<file path="config.mk">
export PLATFORM = ihp-sg13g2
export DESIGN_NAME = urom_loader
export DESIGN_NICKNAME = d
export VERILOG_FILES = /design/src/rtl/urom_pkg.sv /design/src/rtl/urom_word_packer.sv /design/src/rtl/urom_loader.sv
export SDC_FILE = /design/constraint.sdc
export NUM_CORES = 1
export LEC_CHECK = 0
export BUFFER_PORTS_ARGS = -buffer_cell sg13g2_buf_2
export CORE_AREA = 18 18 176 179
export CTS_CLUSTER_DIAMETER = 100
export DETAILED_ROUTE_END_ITERATION = 10
export DIE_AREA = 0 0 194 197
export PLACE_DENSITY_LB_ADDON = 0.25
export SYNTH_ARGS = -nofsm -noshare
export SYNTH_HDL_FRONTEND = slang
export SYNTH_SLANG_ARGS = --single-unit
</file>
<file path="constraint.sdc">
create_clock -name clock -period 2.3 [get_ports clock]
set_input_delay 0.345 -clock clock [delete_from_list [all_inputs] [get_ports clock]]
set_output_delay 0.345 -clock clock [all_outputs]
set_load 0.01 [all_outputs]
</file>
<file path="src/rtl/urom_pkg.sv">
// Shared definitions for the microcode control-store loader: FSM state
// encodings, the default load-start marker and word/byte helpers.
package urom_pkg;

  typedef enum logic [2:0] {
    ST_IDLE  = 3'd0,
    ST_ADDR  = 3'd1,
    ST_COUNT = 3'd2,
    ST_DATA  = 3'd3,
    ST_WRITE = 3'd4,
    ST_CHECK = 3'd5
  } state_t;

  localparam logic [7:0] SYNC_BYTE_DEFAULT = 8'hA5;

  // Number of stream bytes needed to carry one stored word.
  function automatic int bytes_per_word(input int word_width);
    return (word_width + 7) / 8;
  endfunction

  // Running 8-bit checksum: plain sum modulo 256.
  function automatic logic [7:0] csum_add(input logic [7:0] sum, input logic [7:0] b);
    return sum + b;
  endfunction

endpackage

</file>
<file path="src/rtl/urom_word_packer.sv">
// Assembles stream bytes (least significant byte first) into one control-store
// word. Only the first BYTES_PER_WORD-1 bytes are stored; the final byte is
// merged combinationally so the complete word is available on the very edge
// that accepts it. Needs a word of at least two bytes.
module urom_word_packer
  import urom_pkg::*;
#(
  parameter int WORD_WIDTH = 30
) (
  input  logic                  clock,
  input  logic                  reset,
  input  logic                  clear,
  input  logic                  load,
  input  logic [7:0]            data,
  output logic [WORD_WIDTH-1:0] word_next,
  output logic                  complete
);

  localparam int BPW      = bytes_per_word(WORD_WIDTH);
  localparam int LOW_BITS = (BPW - 1) * 8;
  localparam int TOP_BITS = WORD_WIDTH - LOW_BITS;
  localparam int IDX_W    = (BPW > 1) ? $clog2(BPW) : 1;

  logic [LOW_BITS-1:0] low;
  logic [LOW_BITS-1:0] low_shift;
  logic [IDX_W-1:0]    index;

  // New bytes enter at the top and move down, so byte 0 ends up in bits [7:0].
  generate
    if (LOW_BITS > 8) begin : g_shift
      assign low_shift = {data, low[LOW_BITS-1:8]};
    end else begin : g_single
      assign low_shift = data;
    end
  endgenerate

  // Last byte: bits above WORD_WIDTH-1 are dropped here.
  assign word_next = {data[TOP_BITS-1:0], low};
  assign complete  = load && (index == IDX_W'(BPW - 1));

  // Byte shift register and byte index; index restarts after each full word.
  always_ff @(posedge clock or posedge reset) begin
    if (reset) begin
      low   <= '0;
      index <= '0;
    end else if (clear) begin
      index <= '0;
    end else if (load) begin
      low   <= low_shift;
      index <= complete ? '0 : (index + IDX_W'(1));
    end else begin
      index <= index;
    end
  end

endmodule

</file>
<file path="src/rtl/urom_loader.sv">
// Writer side of the microcode control store: receives a framed byte stream
// (sync, address, count, data words, checksum), writes each word into the
// store, holds the sequencer in reset during the load and reports the result.
module urom_loader
  import urom_pkg::*;
#(
  parameter int         ADDR_WIDTH    = 8,
  parameter int         CONTROL_WIDTH = 21,
  parameter logic [7:0] SYNC_BYTE     = SYNC_BYTE_DEFAULT,
  localparam int        WORD_WIDTH    = CONTROL_WIDTH + ADDR_WIDTH + 1
) (
  input  logic                  clock,
  input  logic                  reset,
  input  logic [7:0]            in_data,
  input  logic                  in_valid,
  output logic                  in_ready,
  output logic                  mem_we,
  output logic [ADDR_WIDTH-1:0] mem_addr,
  output logic [WORD_WIDTH-1:0] mem_wdata,
  output logic                  seq_hold,
  output logic                  busy,
  output logic                  done,
  output logic                  error
);

  state_t                state, next_state;
  logic [ADDR_WIDTH-1:0] addr;
  logic [8:0]            remaining;
  logic [7:0]            csum;
  logic                  accept;
  logic                  is_sync;
  logic [WORD_WIDTH-1:0] word_next;
  logic                  word_complete;

  assign accept  = in_valid && in_ready;
  assign is_sync = (in_data == SYNC_BYTE);

  urom_word_packer #(.WORD_WIDTH(WORD_WIDTH)) u_packer (
    .clock     (clock),
    .reset     (reset),
    .clear     ((state == ST_COUNT) && accept),
    .load      ((state == ST_DATA) && accept),
    .data      (in_data),
    .word_next (word_next),
    .complete  (word_complete)
  );

  // State register.
  always_ff @(posedge clock or posedge reset) begin
    if (reset) begin
      state <= ST_IDLE;
    end else begin
      state <= next_state;
    end
  end

  // Next-state decode; WRITE never waits on the stream.
  always_comb begin
    next_state = state;
    case (state)
      ST_IDLE:  if (accept && is_sync) next_state = ST_ADDR;  else next_state = ST_IDLE;
      ST_ADDR:  if (accept)            next_state = ST_COUNT; else next_state = ST_ADDR;
      ST_COUNT: if (accept)            next_state = ST_DATA;  else next_state = ST_COUNT;
      ST_DATA:  if (word_complete)     next_state = ST_WRITE; else next_state = ST_DATA;
      ST_WRITE: if (remaining == 9'd1) next_state = ST_CHECK; else next_state = ST_DATA;
      ST_CHECK: if (accept)            next_state = ST_IDLE;  else next_state = ST_CHECK;
      default:                         next_state = ST_IDLE;
    endcase
  end

  // Outputs registered from the next state so they line up with the state itself.
  always_ff @(posedge clock or posedge reset) begin
    if (reset) begin
      in_ready <= 1'b1;
      mem_we   <= 1'b0;
      busy     <= 1'b0;
      seq_hold <= 1'b0;
    end else begin
      in_ready <= (next_state != ST_WRITE);
      mem_we   <= (next_state == ST_WRITE);
      busy     <= (next_state != ST_IDLE);
      seq_hold <= (next_state != ST_IDLE);
    end
  end

  // Address counter, word count, checksum, write port and sticky status.
  always_ff @(posedge clock or posedge reset) begin
    if (reset) begin
      addr      <= '0;
      remaining <= 9'd0;
      csum      <= 8'd0;
      mem_addr  <= '0;
      mem_wdata <= '0;
      done      <= 1'b0;
      error     <= 1'b0;
    end else begin
      case (state)
        ST_IDLE: begin
          if (accept && is_sync) begin
            done  <= 1'b0;
            error <= 1'b0;
            csum  <= 8'd0;
          end
        end
        ST_ADDR: begin
          if (accept) begin
            addr <= in_data[ADDR_WIDTH-1:0];
            csum <= csum_add(csum, in_data);
          end
        end
        ST_COUNT: begin
          if (accept) begin
            remaining <= {1'b0, in_data} + 9'd1;
            csum      <= csum_add(csum, in_data);
          end
        end
        ST_DATA: begin
          if (accept) begin
            csum <= csum_add(csum, in_data);
          end
          if (word_complete) begin
            mem_addr  <= addr;
            mem_wdata <= word_next;
          end
        end
        ST_WRITE: begin
          addr      <= addr + ADDR_WIDTH'(1);
          remaining <= remaining - 9'd1;
        end
        ST_CHECK: begin
          if (accept) begin
            if (in_data == csum) begin
              done <= 1'b1;
            end else begin
              error <= 1'b1;
            end
          end
        end
        default: begin
          addr <= addr;
        end
      endcase
    end
  end

endmodule

</file>
Yosys cells after proc, flatten, opt, wreduce, memory -nomap -nowiden
Cells that the tools add are included.
{ "word_totals": {"input_bits": 11, "reg_bits": 97, "elab_cells": 81} }
{ "op_classes": {"n_eq_ne": 18, "addsub": 5, "n_reduce_logical": 20, "bitwise": 1, "mux": 24} }
{ "ops": {"columns": ["op", "count"], "rows": [
  ["one-hot mux 8 bit (2 select lines)", 2],
  ["2-to-1 mux 8 bit", 3],
  ["one-hot mux 3 bit (6 select lines)", 1],
  ["one-hot mux 9 bit (2 select lines)", 1],
  ["inequality test 2 bit, second input constant", 6],
  ["nonzero test 2 bit", 5],
  ["adder 8 x 1 -> 9 bit, second input constant", 1],
  ["== test 3 bit, second input constant", 3],
  ["== test 9 x 1 -> 1 bit, second input constant", 1],
  ["2-to-1 mux 3 bit", 3],
  ["2-to-1 mux 9 bit", 1],
  ["subtractor 9 x 1 -> 9 bit, second input constant", 1],
  ["adder 8 x 1 -> 8 bit, second input constant", 1],
  ["adder 8 bit", 1],
  ["== test 8 bit", 1],
  ["== test 8 bit, second input constant", 1],
  ["2-to-1 mux 2 bit", 4],
  ["AND reduction 2 bit", 4],
  ["AND reduction 4 bit", 2],
  ["2-to-1 mux 1 bit", 7],
  ["== test 3 x 2 -> 1 bit, second input constant", 2],
  ["logical AND 1 bit", 5],
  ["one-hot mux 1 bit (2 select lines)", 2],
  ["== test 3 x 1 -> 1 bit, second input constant", 1],
  ["other kinds (9)", 9]
]} }

Longest topological paths before layout
Gate-level depths: netlist of run 1.
{ "depth": {"depth_word": 6, "depth_mapped": 9} }

Modules after synthesis
A second synthesis of run 1 with hierarchy kept.
{ "unflattened": {"hier_cells": 429, "hier_area_um2": 8554.7} }
{ "by_module_without_submodules": {"columns": ["mod", "seq_area_each_um2", "cells_each", "area_per_inst_um2", "n_inst"], "rows": [
  ["urom_loader", 3478.2, 361, 6586.1, 1],
  ["urom_word_packer", 1273.7, 68, 1968.6, 1]
]} }

Worst setup path after synthesis of run 1
No wires, ideal clock.
{ "synth_path": {"path_kind": "input to register", "from": "input in_valid", "to": "register mem_wdata[24]", "path_stages": 5, "setup_slack_ns": 1.030, "arrival_time_ns": 1.148, "path_buffers": 1, "required_ns": 2.177, "path_cell_list": "nor2b_1 > nand2_2 > nor3_2 > buf_8 > mux2_1"} }
{ "synth_between": {"elab_chain_len": 4} }
{ "synth_lines": {"columns": ["element", "line", "text"], "rows": [
  ["from (decl)", "urom_loader.sv:15", "input logic in_valid,"],
  ["logical AND 1 bit", "urom_loader.sv:35", "assign accept = in_valid && in_ready;"],
  ["logical AND 1 bit", "urom_loader.sv:42", ".load ((state == ST_DATA) && accept),"],
  ["logical AND 1 bit", "urom_word_packer.sv:39", "assign complete = load && (index == IDX_W'(BPW - 1));"],
  ["AND reduction 2 bit (no line)", null, null],
  ["to (signal assigned)", "urom_loader.sv:123", "mem_wdata <= word_next;"],
  ["to (decl)", "urom_loader.sv:19", "output logic [WORD_WIDTH-1:0] mem_wdata,"]
]} }
Every way passes these cells.
A chain may end at the register's enable or synchronous reset.

Worst setup path after layout of run 1
{ "layout_path": {"from": "register in_ready", "to": "register mem_addr[0]"} }
{ "layout_between": {"elab_chain_len": 4} }
{ "layout_lines": {"columns": ["element", "line", "text"], "rows": [
  ["from (decl)", "urom_loader.sv:16", "output logic in_ready,"],
  ["from (signal assigned)", "urom_loader.sv:79", "in_ready <= (next_state != ST_WRITE);"],
  ["logical AND 1 bit", "urom_loader.sv:35", null],
  ["logical AND 1 bit", "urom_loader.sv:42", null],
  ["logical AND 1 bit", "urom_word_packer.sv:39", null],
  ["AND reduction 2 bit (no line)", null, null],
  ["to (signal assigned)", "urom_loader.sv:122", "mem_addr <= addr;"],
  ["to (decl)", "urom_loader.sv:18", "output logic [ADDR_WIDTH-1:0] mem_addr,"]
]} }
Every way passes these cells.

==> flow_summary.ini, run 1 <==
[logic_synthesis]
synth_cell_types = 33
syn_area_per_cell_um2 = 20.1
syn_area_mm2 = 0.00860
synth-compound-area-share = 0.0778
synth-xor-area-share = 0.0321
synth_seq_cells = 97
synth_fp_nets = 438
synth_ff_type = dfrbpq_1
yosysSeqAreaShare = 0.552
synth_comb_area_leader = simple AND/OR/NAND/NOR gates
synth_mux_area_frac = 0.135
synthSimpleGateAreaFrac = 0.139
ys.warnings.count = 1
postSynthCellCount = 427

[drt]
routed_wl_mm = 15.0
wl_metal2_mm = 8.10
metal3_length_mm = 6.67
viasPerCell = 6.35
dr_total_vias = 3327
wl_metal4_um = 192
first_pass_iters = 4
drc = 0
drtIter0Drc = 151
wl_per_cell_um = 28.6
antenna_left = 0

[timing]
whs_ns = 0.284
skew_ns = 0.00466
setup_viol = 0
relSlewSlack = 0.807
drv_fanout = 1
fin_tns_setup_ns = 0
fmax_ghz = 0.671
tightest_slew_ns = 0.484
slew_viol_final = 0
rsz0062_at_grt = false
hold_violations = 0
fin_crit_sh = 0.648
min_period_ns = 1.49

[clocking]
clk_transition_reported_paths_ns = 0.03
cts_made_buffers = 17
clock_latency_ns = 0.30
postCtsSetupBuffers = 0
cts_tree = built
cts-hold-fix-buffers = 0
clockRootBuffer = buf_8
clock_path_buffers = 2
cts_max_level = 4
cts_resized = 0
cts.sinks = 97

[finish]
area_growth_pct = 13.7
stdcell_area_mm2 = 0.00979
nets = 522
fillCellCount = 1531
num_antenna_cells = 0
layout-drive-gt1-share = 0.164
fin_util = 0.391

[placed_design]
gp_congestion = 0.459
portBuffers = 54
dp_hpwl_mm = 11.6
placed_area_mm2 = 0.00895

[critical_path]
reg2reg_to = mem_addr[0]
cp.arrival_ns = 1.67
start_kind = register
cp.required_ns = 2.48
cp_max_fo = 8
reg2regPathDepth = 6
worstReg2RegStart = in_ready
end_kind = register
rrSetupSlack_ns = 0.81
startpoint = in_ready
cp-endpoint = mem_addr[0]
worstSetupPathType = register to register

[floorplan]
ioPinCount = 55
die_height_um = 197
dieWidth_um = 194
die_area_mm2 = 0.0382
rows = 42
taps = 0
core_mm2 = 0.0250
initial_utilization = 0.344

[pwr]
leakage_nw = 1010
p_per_area_mw_per_mm2 = 655
ir_drop_mv = 4.53
power_mw = 6.40

[global_routing]
grtUsageTotal = 0.0534
grt_max_degree = 17
grt_pass1_wl_mm = 23.1
grt_overflow = 0
grt_pass1_vias = 3428
antenna_found_initial = 0

[flow_run]
cap_violations = 0

[run_status]
status = finished with violations
violations = fanout limit

[min_path]
hold_class = register to register
-- cell usage after synthesis, types with 5 or more instances --
| cell type | number | area (um2) |
|---|---|---|
| nand2_1 | 24 | 174 |
| a21o_1 | 7 | 88.9 |
| nand3_1 | 23 | 209 |
| nor3_1 | 10 | 90.7 |
| inv_1 | 16 | 87.1 |
| buf_2 | 9 | 81.6 |
| nand4_1 | 8 | 87.1 |
| dfrbpq_1 | 97 | 4750 |
| mux2_1 | 64 | 1160 |
| and2_1 | 7 | 63.5 |
| xnor2_1 | 15 | 218 |
| a22oi_1 | 7 | 75.9 |
| o21ai_1 | 26 | 236 |
| a21oi_1 | 20 | 181 |
| buf_8 | 11 | 259 |
| buf_1 | 6 | 43.5 |
| nand2b_1 | 5 | 45.4 |
| nor2_1 | 26 | 189 |
| a221oi_1 | 6 | 87.1 |
-- worst max-delay path, cell delays in order, from the launching register on --
cell and delay [ns]:
dfrbpq_1 0.20, nor2b_1 0.13, nand2_2 0.14, nor3_2 0.33, buf_2 0.22, buf_2 0.17, mux2_1 0.18
-- stage by stage --
stage | instances | setup WS, ns
floorplan | 427 | 0.0755
global placement | 492 | 0.619
detailed placement | 492 | 0.570
CTS | 524 | 0.784
global route | 524 | 0.664
finish | 524 | 0.810
-- power by group --
group | switching [mW] | internal, mW | total (mW)
Sequential | 0.315 | 3.23 | 3.55
Clock | 0.517 | 1.06 | 1.58
Combinational | 0.606 | 0.673 | 1.28
Total | 1.44 | 4.97 | 6.40
-- cell families (layout without fill, tap and decap cells) --
group	after synthesis	in the layout
muxes	64	64
AOI/OAI and AO/OA	66	66
DFF	97	97
and+or+nand+nor	132	132
xor gates and xnor gates	19	19
buffers and inverters	49	146
-- cells in the final DEF (no fill, tap or decap) --
| master | count |
|---|---|
| and4_1 | 3 |
| o21ai_1 | 26 |
| nand3_1 | 23 |
| nand3b_1 | 3 |
| and2_1 | 7 |
| a21oi_1 | 20 |
| buf_2 | 57 |
| nor3_2 | 1 |
| nor2b_1 | 4 |
| inv_1 | 31 |
| nand2b_1 | 5 |
| buf_16 | 16 |
| or4_2 | 1 |
| nor2_2 | 4 |
| nand4_1 | 8 |
| buf_1 | 38 |
| or2_1 | 4 |
| inv_2 | 3 |
| nand2_1 | 24 |
| nor3_1 | 10 |
| xnor2_1 | 15 |
| dfrbpq_1 | 97 |
| a22oi_1 | 7 |
| or3_1 | 3 |
| buf_8 | 1 |
| nor2b_2 | 1 |
| nor4_1 | 3 |
| xor2_1 | 4 |
| mux2_1 | 64 |
| a221oi_1 | 6 |
| nand2_2 | 2 |
| nor2_1 | 26 |
| a21o_1 | 7 |
-- state kept, by name, summed over array words and instances, names as in the netlist --
signal          count
u_packer.index      2
remaining           9
state               3
in_ready            1
u_packer.low       24
mem_addr            8
addr                8
csum                8
busy                1
mem_we              1
error               1
mem_wdata          30
done                1
-- how the worst min path moves through the flow --
stage | from | endpoint | slack (ns) | cells past startpoint
floorplan | addr[7] | addr[7] | 0.27 | 1
global placement | done | done | 0.28 | 2
detailed placement | done | done | 0.28 | 2
CTS | done | done | 0.29 | 2
global route | done | done | 0.30 | 2
finish | done | done | 0.28 | 2
-- routing by layer --
metal / share of wire / vias up / global-route usage
Metal1: - / 1748 / -
Metal2: 0.54 / 1517 / 0.130
Metal3: 0.45 / 59 / 0.0873
Metal4: 0.013 / 3 / 0
Metal5: 0.00040 / - / 0
-- final cells by class --
cell class	instances	area, um2	area share
Sequential cell	97	4750	0.486
Inverter	19	109	0.0111
Timing Repair Buffer	95	793	0.0810
Clock buffer	17	749	0.0766
Multi-Input combinational cell	281	3300	0.337
Clock inverter	15	81.6	0.00834
No activity file was read; power rests on OpenSTA's default activity.
==> inputs of run 2 (changes only) <==
Clock period 2.3 ns to 1.5 ns, I/O delays scaled along.
==> flow_summary.ini, run 2 (synthesized netlist as in run 1, its figures left out) <==
[run_status]
status = finished with violations
violations = fanout limit

[floorplan]
taps = 0
rows = 42
die_height_um = 197
initial_utilization = 0.344
dieWidth_um = 194
ioPinCount = 55
core_mm2 = 0.0250
die_area_mm2 = 0.0382

[finish]
top_register = mem_wdata
largest_reg_flops = 30
final_common_cell = dfrbpq_1
fin_util = 0.401
top_regs = mem_wdata x30, u_packer.low x24, remaining x9
layout-drive-gt1-share = 0.178
layout_common_cells = 97 x dfrbpq_1, 64 x mux2_1, 62 x buf_2, 49 x buf_1, 30 x inv_1
nets = 543
area_growth_pct = 16.4
num_antenna_cells = 0

[timing]
skew_ns = 0.00456
min_period_ns = 1.30
fin_crit_sh = 0.866
fin_tns_setup_ns = 0
relSlewSlack = 0.883
fmax_ghz = 0.770
setup_viol = 0
tightest_slew_ns = 0.293
hold_violations = 0
slew_viol_final = 0
drv_fanout = 1
rsz0062_at_grt = false

[global_routing]
antenna_found_initial = 0
grtUsageTotal = 0.0549
grt_pass1_wl_mm = 24.1
grt_overflow = 0
grt_pass1_vias = 3605
grt_max_degree = 17

[clocking]
cts_tree = built
clk_transition_reported_paths_ns = 0.03
cts_max_level = 4
clock_latency_ns = 0.29
cts_made_buffers = 17
clock_path_buffers = 2
cts_resized = 0
cts.sinks = 97
postCtsSetupBuffers = 0
clockRootBuffer = buf_8
cts-hold-fix-buffers = 0

[critical_path]
start_kind = register
worstSetupPathType = register to register
reg2regPathDepth = 7
cp_max_fo = 6
reg2reg_to = remaining[8]
cp.arrival_ns = 1.47
end_kind = register
rrSetupSlack_ns = 0.20
startpoint = state[1]
worstReg2RegStart = state[1]
cp-endpoint = remaining[8]
cp.required_ns = 1.68

[flow_run]
cap_violations = 0

[drt]
dr_total_vias = 3377
wl_per_cell_um = 27.8
first_pass_iters = 5
viasPerCell = 6.20
routed_wl_mm = 15.2
drtIter0Drc = 122
antenna_left = 0
drc = 0

[placed_design]
dp_hpwl_mm = 11.8
gp_congestion = 0.458
portBuffers = 54

[pwr]
power_mw = 9.87
p_per_area_mw_per_mm2 = 986
leakage_nw = 997
ir_drop_mv = 9.98

[min_path]
hold_class = primary input to register
## run 2: changes by cell type in the layout (fill, tap and decap cells not counted)
cell	delta
buf_1	+11
buf_2	+5
buf_8	+3
buf_4	+2
inv_1	-1
inv_2	+1
## run 2: layer usage
layer	part of all wire	wire, um	global-route usage	up-vias
Metal2	0.52	7910	0.131	1525
Metal4	0.026	396	0	0
Metal5	0	0	0	-
Metal1	-	-	-	1794
Metal3	0.45	6860	0.0919	58
## run 2: worst max-delay path, stage by stage (launching register included)
cell,delay [ns]
dfrbpq_1,0.21
buf_1,0.15
nor2b_2,0.14
nand4_1,0.19
nor2_1,0.15
nand2_1,0.13
o21ai_1,0.12
nand2b_1,0.09
## run 2: cell type report
type,instances,area [um2]
fillers,1538,15000
flip-flops and latches,97,4750
multi-input cells,281,3300
repair buffers,116,1020
clock buffers,17,749
inverters,19,111
clock inverters,15,81.6
## run 2: stage by stage
step	cells	hold WS [ns]	setup WS, ns	cell area [um2]
global route	545	0.154	0.0329	10000
detailed placement	513	0.283	0.135	9180
floorplan	427	0.271	0.219	8610
CTS	545	0.152	0.198	10000
finish	545	0.181	0.201	10000
global placement	513	0.286	0.160	9180
## run 2: power breakdown
group	switching, mW	internal [mW]
sequential	0.489	4.96
combinational	0.923	1.08
clock	0.790	1.63
## run 2: how the worst min path moves through the flow
stage | start | endpoint | cells past startpoint
after floorplan | addr[7] | addr[7] | 1
after global placement | done | done | 2
after detailed placement | done | done | 2
after CTS | in_data[7] | addr[7] | 3
after global routing | in_data[7] | addr[7] | 3
final | in_data[7] | addr[7] | 3
